### config.mk
export PLATFORM = ihp-sg13g2
export DESIGN_NAME = pipe_ctrl_stage
export DESIGN_NICKNAME = d
export VERILOG_FILES = /design/src/rtl/pipe_ctrl_stage.sv
export SDC_FILE = /design/constraint.sdc
export NUM_CORES = 1
export LEC_CHECK = 0
export BUFFER_PORTS_ARGS = -buffer_cell sg13g2_buf_2
export CAP_MARGIN = 20
export CELL_PAD_IN_SITES_DETAIL_PLACEMENT = 1
export CELL_PAD_IN_SITES_GLOBAL_PLACEMENT = 2
export CORE_MARGIN = 30
export CORE_UTILIZATION = 35
export CTS_CLUSTER_SIZE = 8
export DETAILED_ROUTE_END_ITERATION = 7
export GPL_ROUTABILITY_DRIVEN = 0
export GPL_TIMING_DRIVEN = 1
export PLACE_DENSITY = 0.79
export RECOVER_POWER = 25
export SETUP_SLACK_MARGIN = 0.02
export SYNTH_ARGS = -nofsm -noshare
export SYNTH_HDL_FRONTEND = slang
export SYNTH_SLANG_ARGS = --single-unit
### constraint.sdc
create_clock -name clk -period 1.5 [get_ports clk]
set_input_delay 0 -clock clk [delete_from_list [all_inputs] [get_ports clk]]
set_output_delay 0 -clock clk [all_outputs]
set_load 0.01 [all_outputs]
### src/rtl/pipe_ctrl_stage.sv
// pipe_ctrl_stage
//   Carries the main decoder's control bundle plus rd/rs1/rs2 through the
//   ID/EX, EX/MEM and MEM/WB registers of a five-stage pipeline. Detects
//   load-use hazards (multi-cycle stall), handles an EX-resolved redirect
//   flush and a global data-memory freeze, and produces EX forwarding selects.
//
// Ports
//   clk, rst_n                    clock, asynchronous active-low reset
//   id_valid, id_ctrl             ID occupancy and decoded control bundle
//   id_rs1, id_rs2, id_rd         ID register fields
//   ex_redirect                   branch/jump resolved taken in EX
//   mem_stall                     data memory busy, freezes the pipe
//   stall_if_id, flush_if_id      IF/ID hold / bubble requests (combinational)
//   ex_/mem_/wb_valid,_ctrl,_rd   per-stage occupancy, bundle, destination
//   wb_regwrite                   register-file write enable
//   fwd_a, fwd_b                  EX operand source: 00 RF, 10 EX/MEM, 01 MEM/WB
module pipe_ctrl_stage #(
  parameter int CTRL_W         = 11,
  parameter int LOAD_USE_STALL = 1
) (
  input  logic              clk,
  input  logic              rst_n,
  input  logic              id_valid,
  input  logic [CTRL_W-1:0] id_ctrl,
  input  logic [4:0]        id_rs1,
  input  logic [4:0]        id_rs2,
  input  logic [4:0]        id_rd,
  input  logic              ex_redirect,
  input  logic              mem_stall,
  output logic              stall_if_id,
  output logic              flush_if_id,
  output logic              ex_valid,
  output logic              mem_valid,
  output logic              wb_valid,
  output logic [CTRL_W-1:0] ex_ctrl,
  output logic [CTRL_W-1:0] mem_ctrl,
  output logic [CTRL_W-1:0] wb_ctrl,
  output logic [4:0]        ex_rd,
  output logic [4:0]        mem_rd,
  output logic [4:0]        wb_rd,
  output logic              wb_regwrite,
  output logic [1:0]        fwd_a,
  output logic [1:0]        fwd_b
);

  localparam logic [1:0] STALL_INIT = 2'(LOAD_USE_STALL - 1);
  localparam int         B_REGWR    = 8;
  localparam int         B_MEMRD    = 7;

  logic              r_ex_valid, r_mem_valid, r_wb_valid;
  logic [CTRL_W-1:0] r_ex_ctrl, r_mem_ctrl, r_wb_ctrl;
  logic [4:0]        r_ex_rd, r_mem_rd, r_wb_rd;
  logic [4:0]        r_ex_rs1, r_ex_rs2;
  logic [1:0]        r_stall_cnt;
  logic              r_wb_regwrite;
  logic [1:0]        r_fwd_a, r_fwd_b;

  logic              w_hz, w_redirect;
  logic              w_stall, w_flush, w_bubble;
  logic [1:0]        w_cnt_nxt;
  logic              w_ex_take;
  logic [CTRL_W-1:0] w_ex_ctrl_nxt;
  logic [4:0]        w_ex_rd_nxt, w_ex_rs1_nxt, w_ex_rs2_nxt;

  // Forward select for one source: the younger producer (EX/MEM) wins; x0 never forwards.
  function automatic logic [1:0] fwd_sel(input logic [4:0] src,
                                         input logic m_wr, input logic [4:0] m_rd,
                                         input logic w_wr, input logic [4:0] w_rd);
    logic [1:0] sel;
    sel = 2'b00;
    if (m_wr && (m_rd != 5'd0) && (m_rd == src)) begin
      sel = 2'b10;
    end else if (w_wr && (w_rd != 5'd0) && (w_rd == src)) begin
      sel = 2'b01;
    end else begin
      sel = 2'b00;
    end
    return sel;
  endfunction

  assign w_hz = id_valid && r_ex_valid && r_ex_ctrl[B_MEMRD] && (r_ex_rd != 5'd0) &&
                ((r_ex_rd == id_rs1) || (r_ex_rd == id_rs2));
  assign w_redirect = ex_redirect && r_ex_valid && !mem_stall;

  // Hazard priority: memory freeze, then redirect, then an ongoing stall, then a new load-use.
  always_comb begin
    w_stall   = 1'b0;
    w_flush   = 1'b0;
    w_bubble  = 1'b0;
    w_cnt_nxt = r_stall_cnt;
    if (mem_stall) begin
      w_stall = 1'b1;
    end else if (w_redirect) begin
      w_flush   = 1'b1;
      w_bubble  = 1'b1;
      w_cnt_nxt = 2'd0;
    end else if (r_stall_cnt != 2'd0) begin
      w_stall   = 1'b1;
      w_bubble  = 1'b1;
      w_cnt_nxt = r_stall_cnt - 2'd1;
    end else if (w_hz) begin
      w_stall   = 1'b1;
      w_bubble  = 1'b1;
      w_cnt_nxt = STALL_INIT;
    end else begin
      w_stall = 1'b0;
    end
  end

  // Held low during reset so every output reads 0 while rst_n is asserted.
  assign stall_if_id = rst_n && w_stall;
  assign flush_if_id = rst_n && w_flush;

  // A bubble is fully zeroed so an empty stage can never match a register.
  assign w_ex_take     = id_valid && !w_bubble;
  assign w_ex_ctrl_nxt = w_ex_take ? id_ctrl : '0;
  assign w_ex_rd_nxt   = w_ex_take ? id_rd   : 5'd0;
  assign w_ex_rs1_nxt  = w_ex_take ? id_rs1  : 5'd0;
  assign w_ex_rs2_nxt  = w_ex_take ? id_rs2  : 5'd0;

  // Pipeline registers; forwarding selects and write enable are precomputed from next state.
  always_ff @(posedge clk or negedge rst_n) begin
    if (!rst_n) begin
      r_ex_valid    <= 1'b0;
      r_mem_valid   <= 1'b0;
      r_wb_valid    <= 1'b0;
      r_ex_ctrl     <= '0;
      r_mem_ctrl    <= '0;
      r_wb_ctrl     <= '0;
      r_ex_rd       <= 5'd0;
      r_mem_rd      <= 5'd0;
      r_wb_rd       <= 5'd0;
      r_ex_rs1      <= 5'd0;
      r_ex_rs2      <= 5'd0;
      r_stall_cnt   <= 2'd0;
      r_wb_regwrite <= 1'b0;
      r_fwd_a       <= 2'b00;
      r_fwd_b       <= 2'b00;
    end else if (!mem_stall) begin
      r_ex_valid    <= w_ex_take;
      r_ex_ctrl     <= w_ex_ctrl_nxt;
      r_ex_rd       <= w_ex_rd_nxt;
      r_ex_rs1      <= w_ex_rs1_nxt;
      r_ex_rs2      <= w_ex_rs2_nxt;
      r_mem_valid   <= r_ex_valid;
      r_mem_ctrl    <= r_ex_ctrl;
      r_mem_rd      <= r_ex_rd;
      r_wb_valid    <= r_mem_valid;
      r_wb_ctrl     <= r_mem_ctrl;
      r_wb_rd       <= r_mem_rd;
      r_stall_cnt   <= w_cnt_nxt;
      r_wb_regwrite <= r_mem_valid && r_mem_ctrl[B_REGWR];
      r_fwd_a       <= fwd_sel(w_ex_rs1_nxt, r_ex_valid && r_ex_ctrl[B_REGWR], r_ex_rd,
                               r_mem_valid && r_mem_ctrl[B_REGWR], r_mem_rd);
      r_fwd_b       <= fwd_sel(w_ex_rs2_nxt, r_ex_valid && r_ex_ctrl[B_REGWR], r_ex_rd,
                               r_mem_valid && r_mem_ctrl[B_REGWR], r_mem_rd);
    end else begin
      r_stall_cnt <= r_stall_cnt;
    end
  end

  assign ex_valid    = r_ex_valid;
  assign mem_valid   = r_mem_valid;
  assign wb_valid    = r_wb_valid;
  assign ex_ctrl     = r_ex_ctrl;
  assign mem_ctrl    = r_mem_ctrl;
  assign wb_ctrl     = r_wb_ctrl;
  assign ex_rd       = r_ex_rd;
  assign mem_rd      = r_mem_rd;
  assign wb_rd       = r_wb_rd;
  assign wb_regwrite = r_wb_regwrite;
  assign fwd_a       = r_fwd_a;
  assign fwd_b       = r_fwd_b;

endmodule

==> impl_metrics.csv, run 1 <==
group,metric,value,unit
outcome,outcome,"finished, violations left",
outcome,violations,"fanout limit",
clock_tree,root_buffer,"buf_4",
synth,synthXorXnorAreaFrac,0.0454,
finish,post-route-util,0.477,
worst_setup_path,crit-reg2reg-launch,"ex_rd[1]$_DFFE_PN0N_",
sta,period_share,0.995,
sta,rsz0062_at_grt,"true",
synth,syn-cell-area,5440,um^2
place,dp.final_hpwl,10.8,mm
worst_setup_path,critical_path_class,"flop to flop",
finish,fin_nets,487,
floorplanning,chipWidth,185,um
worst_setup_path,setup.worst_path.start_class,"flop",
sta,slew_headroom,0.896,
floorplanning,fp.dieH,185,um
floorplanning,core,15000,um^2
worst_setup_path,path_buf_inv,1,
clock_tree,cts_num_sinks,58,
sta,drv_slew,0,
worst_setup_path,critPathMaxStageDelay,240,ps
detailed_routing,antenna_left,0,
grt,track_usage,0.0541,
detailed_routing,drt_iter0_markers,69,
sta,drv_fanout,1,
detailed_routing,drt_wl_total,13.6,mm
floorplanning,initial_core_util,0.361,
floorplanning,dieArea,34100,um^2
synth,postSynthAreaPerCell,18.6,um^2
clock_tree,cts.path.max_buffers,2,
power,peakVddDrop,17100,uV
sta,setup_slack,7.00,ps
detailed_routing,vias_per_cell,5.59,
worst_setup_path,cp_data_required_time,1710,ps
worst_setup_path,crit_fanout,5,
sta,skew,2.78,ps
sta,worst_pin_slew,260,ps
synth,ys_ff_latch,58,
finish,final_area,7180,um^2
synth,syn-num-nets,323,
synth,ys_types,29,
flow_run,cap_violations,0,
synth,ys_seq_area_frac,0.523,
clock_tree,tritoncts,"done",
synth,synthTopCellsByArea,"dfrbpq_1, mux2_1, nand2_1",
synth,yosys_warnings,1,
power,cellPowerDensity,629,nW/um^2
grt,overflow,0,
finish,drive_gt1_frac,0.252,
grt,grt_pass1_vias,2929,
finish,fillers,1008,
floorplanning,n_tap_cell,0,
sta,max_freq,670,MHz
place,portBuffers,88,
grt,antenna_found_initial,0,
synth,yosys.area_share.simple,0.167,
worst_setup_path,crit_chain,"xnor2_1 > and3_1 > a221oi_1 > or3_2 > buf_2 > or3_1 > o21ai_1 > nand3_1 > a21o_1",
hold_path,hold_class,"input pin to flop",
worst_setup_path,crit_arrival,1700,ps
clock_tree,clk_pin_slew_worst_paths,30,ps
worst_setup_path,critPathTopFamily,"simple AND/OR/NAND/NOR gates",
grt,grt_max_degree,17,
floorplanning,io-pin-count,89,
sta,finalCriticalPeriod,1490,ps
synth,syn_inst,292,
synth,synth_comb_area_leader,"simple AND/OR/NAND/NOR gates",
synth,yosys.area.top_type,"dfrbpq_1",
hold_path,hold_start,"ex_redirect",
place,place_ws,-75.4,ps
synth,synth-compound-area-share,0.0991,
finish,synthToLayoutAreaGrowth,32.0,%
detailed_routing,vias,2573,
finish,num_antenna_cells,0,
clock_tree,cts_made_buffers,17,
clock_tree,cts.htree.levels,4,
worst_setup_path,cp_slowest_cell,"or3_2",
synth,yosys.area.top_type_share,0.523,
detailed_routing,dr.pass1.iters,4,
floorplanning,rows,32,
grt,grt_first_pass_wirelength,20.4,mm
synth,synthMuxAreaShare,0.107,
clock_tree,clk_latency,330,ps
place,post_dp_cell_area,6300,um^2
sta,setup_viol,0,
sta,hold_viol,0,
power,leakage,502,nW
worst_setup_path,worst_setup_path_end_kind,"flop",
detailed_routing,wl_per_cell,29.5,um
detailed_routing,drc,0,
worst_setup_path,crit_start,"ex_rd[1]$_DFFE_PN0N_",
[report_power, final]
| part | total, mW | switching [mW] | internal, mW |
|---|---|---|---|
| Combinational | 0.773 | 0.381 | 0.392 |
| Clock | 1.27 | 0.454 | 0.813 |
| Sequential | 2.48 | 0.110 | 2.37 |
| Total | 4.52 | 0.945 | 3.57 |
[worst paths after layout]
| kind | to | slack [ps] | cells past startpoint |
|---|---|---|---|
| worst min register to register | wb_regwrite$_DFFE_PN0N_ | 290 | 2 |
| worst max-delay path | fwd_a[0]$_DFFE_PN0N_ | 7 | 9 |
| max in group asynchronous | fwd_a[0]$_DFFE_PN0N_ | 620 | 4 |
| worst max register to register | fwd_a[0]$_DFFE_PN0N_ | 7 | 9 |
| worst min-delay path | r_stall_cnt[0]$_DFFE_PN0P_ | 40 | 5 |
| min in group asynchronous | wb_ctrl[6]$_DFFE_PN0N_ | 320 | 2 |
[state kept, by name, indices dropped and copies added (netlist names)]
register	cells
ex_ctrl	11
ex_rd	5
ex_valid	1
fwd_a	2
fwd_b	2
mem_ctrl	11
mem_rd	5
mem_valid	1
r_stall_cnt	2
wb_ctrl	11
wb_rd	5
wb_regwrite	1
wb_valid	1
[routing by layer]
layer	vias to the layer above	global-route usage	share of wire	wire length (um)
Metal3	17	0.0829	0.43	5800
Metal5	-	0	0	0
Metal1	1387	-	-	-
Metal2	1169	0.140	0.57	7720
Metal4	0	0	0.0033	45
[cell usage in the layout (no fill, tap or decap)]
master	instances
nor2_1	14
or3_2	1
inv_1	11
nor3_1	3
nor4_1	1
nand3_1	13
dfrbpq_2	5
buf_4	2
nor2b_1	3
and2_1	4
nor2_2	1
or3_1	1
buf_1	62
nand2_1	49
mux2_1	32
o21ai_1	35
nor3_2	2
or4_1	1
a22oi_1	8
dlygate4sd3_1	18
xor2_1	7
a21o_1	4
buf_8	20
nor4_2	2
buf_2	82
a221oi_1	2
dfrbpq_1	53
xnor2_1	10
and3_1	1
nand3b_1	7
a21oi_1	5
a21oi_2	1
[synthesized netlist by cell type]
library cell and instances:
nand3_1 13, buf_4 4, nor3_2 2, mux2_1 32, a22oi_1 8, nor3_1 3, nor2_2 1, a21o_1 4
xnor2_1 10, a221oi_1 2, nor2b_1 3, buf_2 2, buf_8 4, or3_1 2, o21ai_1 35, nor4_1 1
a21oi_1 6, buf_1 11, nand2_1 49, nand3b_1 7, nor2_1 14, or4_1 1, dfrbpq_1 58, nor4_2 2
and2_1 4, buf_16 1, xor2_1 7, and3_1 1, inv_1 5
[stage by stage]
step	setup TNS, ps	power [mW]	instances	hold WS [ps]
2_1_floorplan	0	2.88	292	67.6
3_3_place_gp	0	3.20	406	173
3_5_place_dp	-232	3.22	406	174
4_1_cts	0	4.56	457	18.8
5_1_grt	-409	4.73	460	47.6
6_report	0	4.52	460	35.7
[worst register-to-register path: stages (launching register included)]
cell and delay, ps:
dfrbpq_2 210, xnor2_1 110, and3_1 150, a221oi_1 70, or3_2 240, buf_2 110, or3_1 130, o21ai_1 60
nand3_1 150, a21o_1 140
[area by class of cell]
| cell class | instances | area [um^2] | area share |
|---|---|---|---|
| Clock buffer | 17 | 392 | 0.0546 |
| Clock inverter | 6 | 32.7 | 0.00455 |
| Inverter | 5 | 27.2 | 0.00379 |
| Multi-Input combinational cell | 207 | 2280 | 0.317 |
| Sequential cell | 58 | 2850 | 0.397 |
| Timing Repair Buffer | 167 | 1600 | 0.222 |
[what timing repair did]
action / CTS / global route
hold buffers: 18 / 0
pin swaps: 6 / 6
endpoints found under the setup margin: 12 / 12
setup buffers: 10 / 3
hold endpoints to repair: 23 / 0
resized for setup: 11 / 6
gates cloned: 0 / 0
[cell families (layout without fill, tap and decap cells)]
logic type | count (synthesis) | after routing
flops | 58 | 58
buf+inv | 27 | 195
compound gates | 55 | 55
mux | 32 | 32
xor+xnor | 17 | 17
simple gates | 103 | 103
Power figures use the tool's default switching activity.
==> run 2: changes to the inputs <==
--- a/config.mk
+++ b/config.mk
@@ -15,6 +15,7 @@
 export DETAILED_ROUTE_END_ITERATION = 7
 export GPL_ROUTABILITY_DRIVEN = 0
 export GPL_TIMING_DRIVEN = 1
+export HOLD_SLACK_MARGIN = 0.1
 export PLACE_DENSITY = 0.79
 export RECOVER_POWER = 25
 export SETUP_SLACK_MARGIN = 0.02
==> constraint.sdc (replaced) <==
create_clock -name clk -period 1.5 [get_ports clk]
set_input_delay 0 -clock clk [delete_from_list [all_inputs] [get_ports clk]]
set_output_delay 0 -clock clk [all_outputs]
set_load 0.1 [all_outputs]
==> run 2 against run 1 <==
The flow finishes with violations (fanout limit, setup timing). First-iteration DRC count decreased by 17%. Total power up 18%. Clock skew increased by 1.7 ps. Sequential cell count unchanged. Clock-buffer cell count rose by 9. Combinational power up 94%. Cell count up 4.8%. Sequential share of layout area down 1.3 points. Routed wire length up 3.1%. Clock power grew 7%. Critical path type unchanged.
==> impl_metrics.csv, run 2 (synthesis results as in run 1) <==
group,metric,value,unit
clock_tree,clk_pin_slew_worst_paths,30,ps
power,combPwrFrac,0.282,
power,p_seq_frac,0.463,
grt,overflow,0,
grt,antenna_found_initial,0,
sta,setup_slack,-29.1,ps
finish,fillers,1024,
worst_setup_path,crit_arrival,1730,ps
power,swShare,0.314,
detailed_routing,wl_metal4,63,um
detailed_routing,antenna_left,0,
detailed_routing,drt-metal2-wl,8.10,mm
sta,whs,126,ps
outcome,violations,"fanout limit, setup timing",
sta,rsz0062_at_grt,"true",
detailed_routing,wl_metal3,5.82,mm
clock_tree,cts_num_sinks,58,
floorplanning,dieArea,34100,um^2
floorplanning,n_tap_cell,0,
clock_tree,cts.path.max_buffers,2,
finish,num_antenna_cells,0,
detailed_routing,drc,0,
clock_tree,clk_latency,330,ps
worst_setup_path,cp_data_required_time,1700,ps
finish,layout_commonest_cell,"buf_2",
grt,grt_max_degree,17,
place,dp_cells,402,
sta,setup_viol,2,
floorplanning,io-pin-count,89,
power,p_sw,1.68,mW
sta,skew,4.50,ps
floorplanning,chipWidth,185,um
worst_setup_path,worst_setup_path_end_kind,"flop",
floorplanning,fp.dieH,185,um
clock_tree,root_buffer,"buf_4",
finish,instances_no_fill,482,
power,peakVddDrop,17000,uV
sta,finalCriticalPeriod,1530,ps
power,p_clk_frac,0.255,
finish,fin_nets,500,
finish,multi_input_area,2290,um^2
outcome,outcome,"finished, violations left",
detailed_routing,vias,2636,
clock_tree,cts_made_buffers,17,
power,cellPowerDensity,720,nW/um^2
clock_tree,tritoncts,"done",
sta,hold_viol,0,
sta,drv_slew,0,
power,leakage,484,nW
floorplanning,core,15000,um^2
grt,grt_first_pass_wirelength,20.9,mm
worst_setup_path,critical_path_class,"flop to flop",
flow_run,cap_violations,0,
worst_setup_path,regToRegSetupSlack,-30,ps
grt,grt_pass1_vias,2880,
finish,seq_area,2850,um^2
detailed_routing,dr.pass1.iters,4,
power,p_int,3.67,mW
sta,period_share,1.02,
sta,slew_headroom,0.831,
detailed_routing,wl_per_cell,29.0,um
hold_path,hold_class,"input pin to flop",
clock_tree,cts.htree.levels,4,
floorplanning,initial_core_util,0.361,
sta,worst_pin_slew,423,ps
grt,track_usage,0.0556,
finish,synthToLayoutAreaGrowth,36.5,%
floorplanning,rows,32,
detailed_routing,drt_wl_total,14.0,mm
worst_setup_path,setup.worst_path.start_class,"flop",
finish,drive_gt1_frac,0.263,
sta,max_freq,654,MHz
detailed_routing,vias_per_cell,5.47,
detailed_routing,drt_iter0_markers,57,
place,portBuffers,88,
worst_setup_path,crit_fanout,5,
place,dp.final_hpwl,10.7,mm
sta,drv_fanout,1,
finish,most-common-layout-cells,"buf_2, buf_1, dfrbpq_1",
==> run 2: changes by cell type in the layout (fill, tap and decap cells not counted), sizes merged <==
cell,before,now
dlygate4sd3,18,24
buf,166,182
==> run 2: repair_timing <==
item | in CTS | in global routing
resized for setup | 8 | 9
pin swaps | 7 | 15
hold buffers | 24 | 0
setup buffers | 15 | 9
setup endpoints to repair | 5 | 13
hold endpoints to repair | 34 | 0
==> run 2: cell type report <==
| type | count | share of cell area |
|---|---|---|
| Clock inverter | 6 | 0.00440 |
| Timing Repair Buffer | 180 | 0.237 |
| Sequential cell | 58 | 0.384 |
| Inverter | 5 | 0.00367 |
| Clock buffer | 26 | 0.0616 |
| Multi-Input combinational cell | 207 | 0.309 |
==> run 2: routing by layer <==
| metal | global-route usage | share of wire | vias up |
|---|---|---|---|
| Metal5 | 0 | 0 | - |
| Metal3 | 0.0827 | 0.42 | 15 |
| Metal2 | 0.146 | 0.58 | 1194 |
| Metal1 | - | - | 1427 |
| Metal4 | 0 | 0.0045 | 0 |
==> run 2: metrics by stage <==
stage / cell area [um^2] / setup TNS [ps] / total power, mW / util / setup slack [ps]
finish: 7420 / -31.0 / 5.34 / 0.493 / -29.1
global route: 7420 / -343 / 5.56 / 0.493 / -87.2
CTS: 7320 / 0 / 5.38 / 0.487 / 2.71
detailed placement: 6290 / -51.8 / 3.92 / 0.418 / -39.6
global placement: 6290 / 0 / 3.90 / 0.418 / 30.7
floorplan: 5470 / -147 / 3.59 / - / -69.5
==> run 2: power by group through the flow <==
stage	Combinational, mW	Sequential, mW	Clock, mW
finish	1.50	2.48	1.36
global route	1.59	2.50	1.47
CTS	1.50	2.48	1.40
detailed placement	1.41	2.50	0
global placement	1.40	2.50	0
floorplan	0.392	3.20	0
==> run 2: worst paths after layout <==
kind                                            startpoint  depth (start not counted)                          to
worst max-delay path                  ex_rd[1]$_DFFE_PN0N_                         11        fwd_b[0]$_DFFE_PN0N_
worst min-delay path                             id_rs2[1]                          5        fwd_b[0]$_DFFE_PN0N_
worst max register to register        ex_rd[1]$_DFFE_PN0N_                         11        fwd_b[0]$_DFFE_PN0N_
worst min register to register  r_stall_cnt[1]$_DFFE_PN0P_                          1  r_stall_cnt[1]$_DFFE_PN0P_
max in group asynchronous                            rst_n                          4       mem_rd[1]$_DFFE_PN0N_
min in group asynchronous                            rst_n                          2      ex_ctrl[1]$_DFFE_PN0N_
==> run 2: critical path, cell delays in order, from the launching register on <==
cell	delay, ps
dfrbpq_2	210
buf_1	80
xor2_1	110
nor3_2	90
a221oi_1	90
or3_2	230
buf_8	100
buf_1	80
o21ai_1	50
a22oi_1	80
or4_1	210
o21ai_1	70
==> run 3: changes to the inputs <==
--- a/config.mk
+++ b/config.mk
@@ -9,7 +9,7 @@
 export CAP_MARGIN = 20
 export CELL_PAD_IN_SITES_DETAIL_PLACEMENT = 1
 export CELL_PAD_IN_SITES_GLOBAL_PLACEMENT = 2
-export CORE_MARGIN = 30
+export CORE_MARGIN = 24
 export CORE_UTILIZATION = 35
 export CTS_CLUSTER_SIZE = 8
 export DETAILED_ROUTE_END_ITERATION = 7
==> run 3 against run 2 <==
Maximum frequency is 0.22% higher. The run still ends with fanout limit, setup timing unresolved. Largest cell class unchanged. Highest routed layer unchanged. Non-clock buffer count is 12 lower. Cell area is 1.3% lower. Die area is 13% lower.
==> impl_metrics.csv, run 3 (synthesis results as in run 1) <==
group,metric,value,unit
grt,overflow,0,
power,leakage,494,nW
worst_setup_path,crit_arrival,1740,ps
clock_tree,clk_latency,330,ps
grt,grt_max_degree,17,
finish,drive_gt1_frac,0.257,
detailed_routing,wl_metal4,142,um
power,cellPowerDensity,730,nW/um^2
sta,rsz0062_at_grt,"true",
floorplanning,dieArea,29800,um^2
sta,max_freq,655,MHz
power,combPwrFrac,0.279,
finish,synthToLayoutAreaGrowth,34.8,%
sta,hold_viol,0,
detailed_routing,drc,0,
worst_setup_path,setup.worst_path.start_class,"flop",
detailed_routing,antenna_left,0,
hold_path,worstHoldPathCells,5,
power,p_clk_frac,0.258,
finish,most-common-layout-cells,"buf_2, buf_1, dfrbpq_1",
power,peakVddDrop,10400,uV
outcome,violations,"fanout limit, setup timing",
worst_setup_path,worst_setup_path_end_kind,"flop",
power,p_sw,1.69,mW
sta,finalCriticalPeriod,1530,ps
sta,fin_setup_tns,-43.0,ps
place,portBuffers,88,
clock_tree,tritoncts,"done",
floorplanning,io-pin-count,89,
sta,skew,7.58,ps
sta,drv_fanout,1,
detailed_routing,vias_per_cell,5.70,
floorplanning,rows,32,
detailed_routing,wl_metal3,5.67,mm
detailed_routing,wl_per_cell,29.6,um
floorplanning,n_tap_cell,0,
finish,fin_nets,488,
flow_run,cap_violations,0,
worst_setup_path,crit_fanout,8,
clock_tree,root_buffer,"buf_4",
clock_tree,cts_made_buffers,17,
sta,whs,133,ps
detailed_routing,drt_wl_total,13.9,mm
hold_path,hold_class,"input pin to flop",
detailed_routing,dr.pass1.iters,4,
worst_setup_path,rr_worst_depth,9,
floorplanning,chipWidth,173,um
sta,setup_viol,2,
grt,grt_pass1_vias,2897,
detailed_routing,routed.top_layer,"Metal4",
finish,layout_commonest_cell,"buf_2",
power,swShare,0.316,
detailed_routing,drt-metal2-wl,8.12,mm
sta,setup_slack,-25.7,ps
worst_setup_path,critical_path_class,"flop to flop",
finish,num_antenna_cells,0,
sta,period_share,1.02,
detailed_routing,vias,2679,
detailed_routing,drt_iter0_markers,113,
power,p_int,3.66,mW
floorplanning,core,15000,um^2
clock_tree,cts.htree.levels,4,
grt,track_usage,0.0621,
sta,slew_headroom,0.906,
clock_tree,cts_num_sinks,58,
sta,worst_pin_slew,236,ps
clock_tree,cts.path.max_buffers,2,
power,p_seq_frac,0.464,
worst_setup_path,cp_data_required_time,1710,ps
sta,drv_slew,0,
grt,grt_first_pass_wirelength,20.5,mm
floorplanning,fp.dieH,173,um
place,dp.final_hpwl,10.4,mm
floorplanning,initial_core_util,0.361,
outcome,outcome,"finished, violations left",
grt,antenna_found_initial,0,
clock_tree,clk_pin_slew_worst_paths,30,ps
## run 3: final cells by class
cell class | instances | area [um^2]
multi-input cells | 207 | 2270
clock inverters | 6 | 32.7
repair buffers | 168 | 1690
inverters | 5 | 27.2
fillers | 1017 | 7710
flip-flops and latches | 58 | 2850
clock buffers | 26 | 457
## run 3: layer usage
layer | GRT usage | vias up
Metal5 | 0 | -
Metal4 | 0 | 0
Metal3 | 0.0916 | 31
Metal1 | - | 1400
Metal2 | 0.165 | 1248
## run 3: through the flow
step	cell area (um^2)	cells	setup slack (ps)	utilization	total power [mW]
finish	7330	470	-25.7	0.487	5.35
global route	7330	470	-115	0.487	5.55
CTS	7240	464	13.3	0.481	5.36
detailed placement	6290	403	-50.5	0.419	3.91
global placement	6290	403	41.0	0.419	3.89
floorplan	5470	292	-69.5	-	3.59
## run 3: critical path, cell delays in order (launching register included)
cell and delay [ps]:
dfrbpq_2 210, xor2_1 140, nor3_2 130, a221oi_1 110
or3_2 250, buf_8 100, o21ai_1 60, a22oi_1 100
nor4_2 190, mux2_1 130
## run 3: power groups by stage
| stage | clock network [mW] | logic, mW | registers [mW] |
|---|---|---|---|
| 3_5_place_dp | 0 | 1.41 | 2.50 |
| 6_report | 1.38 | 1.49 | 2.48 |
| 4_1_cts | 1.40 | 1.47 | 2.48 |
| 3_3_place_gp | 0 | 1.40 | 2.50 |
| 2_1_floorplan | 0 | 0.392 | 3.20 |
| 5_1_grt | 1.48 | 1.57 | 2.50 |
## run 3: what timing repair did
item,in CTS,in global routing
pin swaps,5,10
hold endpoints to repair,28,0
cloned,0,0
gates resized for setup,7,8
hold buffers,23,0
endpoints found under the setup margin,15,16
setup buffers,6,6
## run 3: final timing paths
| path | start | to | slack, ps |
|---|---|---|---|
| worst max-delay path | ex_rd[3]$_DFFE_PN0N_ | fwd_b[1]$_DFFE_PN0N_ | -30 |
| worst max register to register | ex_rd[3]$_DFFE_PN0N_ | fwd_b[1]$_DFFE_PN0N_ | -30 |
| max in group asynchronous | rst_n | fwd_b[0]$_DFFE_PN0N_ | 610 |
| worst min register to register | fwd_b[0]$_DFFE_PN0N_ | fwd_b[0]$_DFFE_PN0N_ | 290 |
| worst min-delay path | id_rs2[1] | fwd_b[0]$_DFFE_PN0N_ | 130 |
| min in group asynchronous | rst_n | ex_ctrl[5]$_DFFE_PN0N_ | 340 |
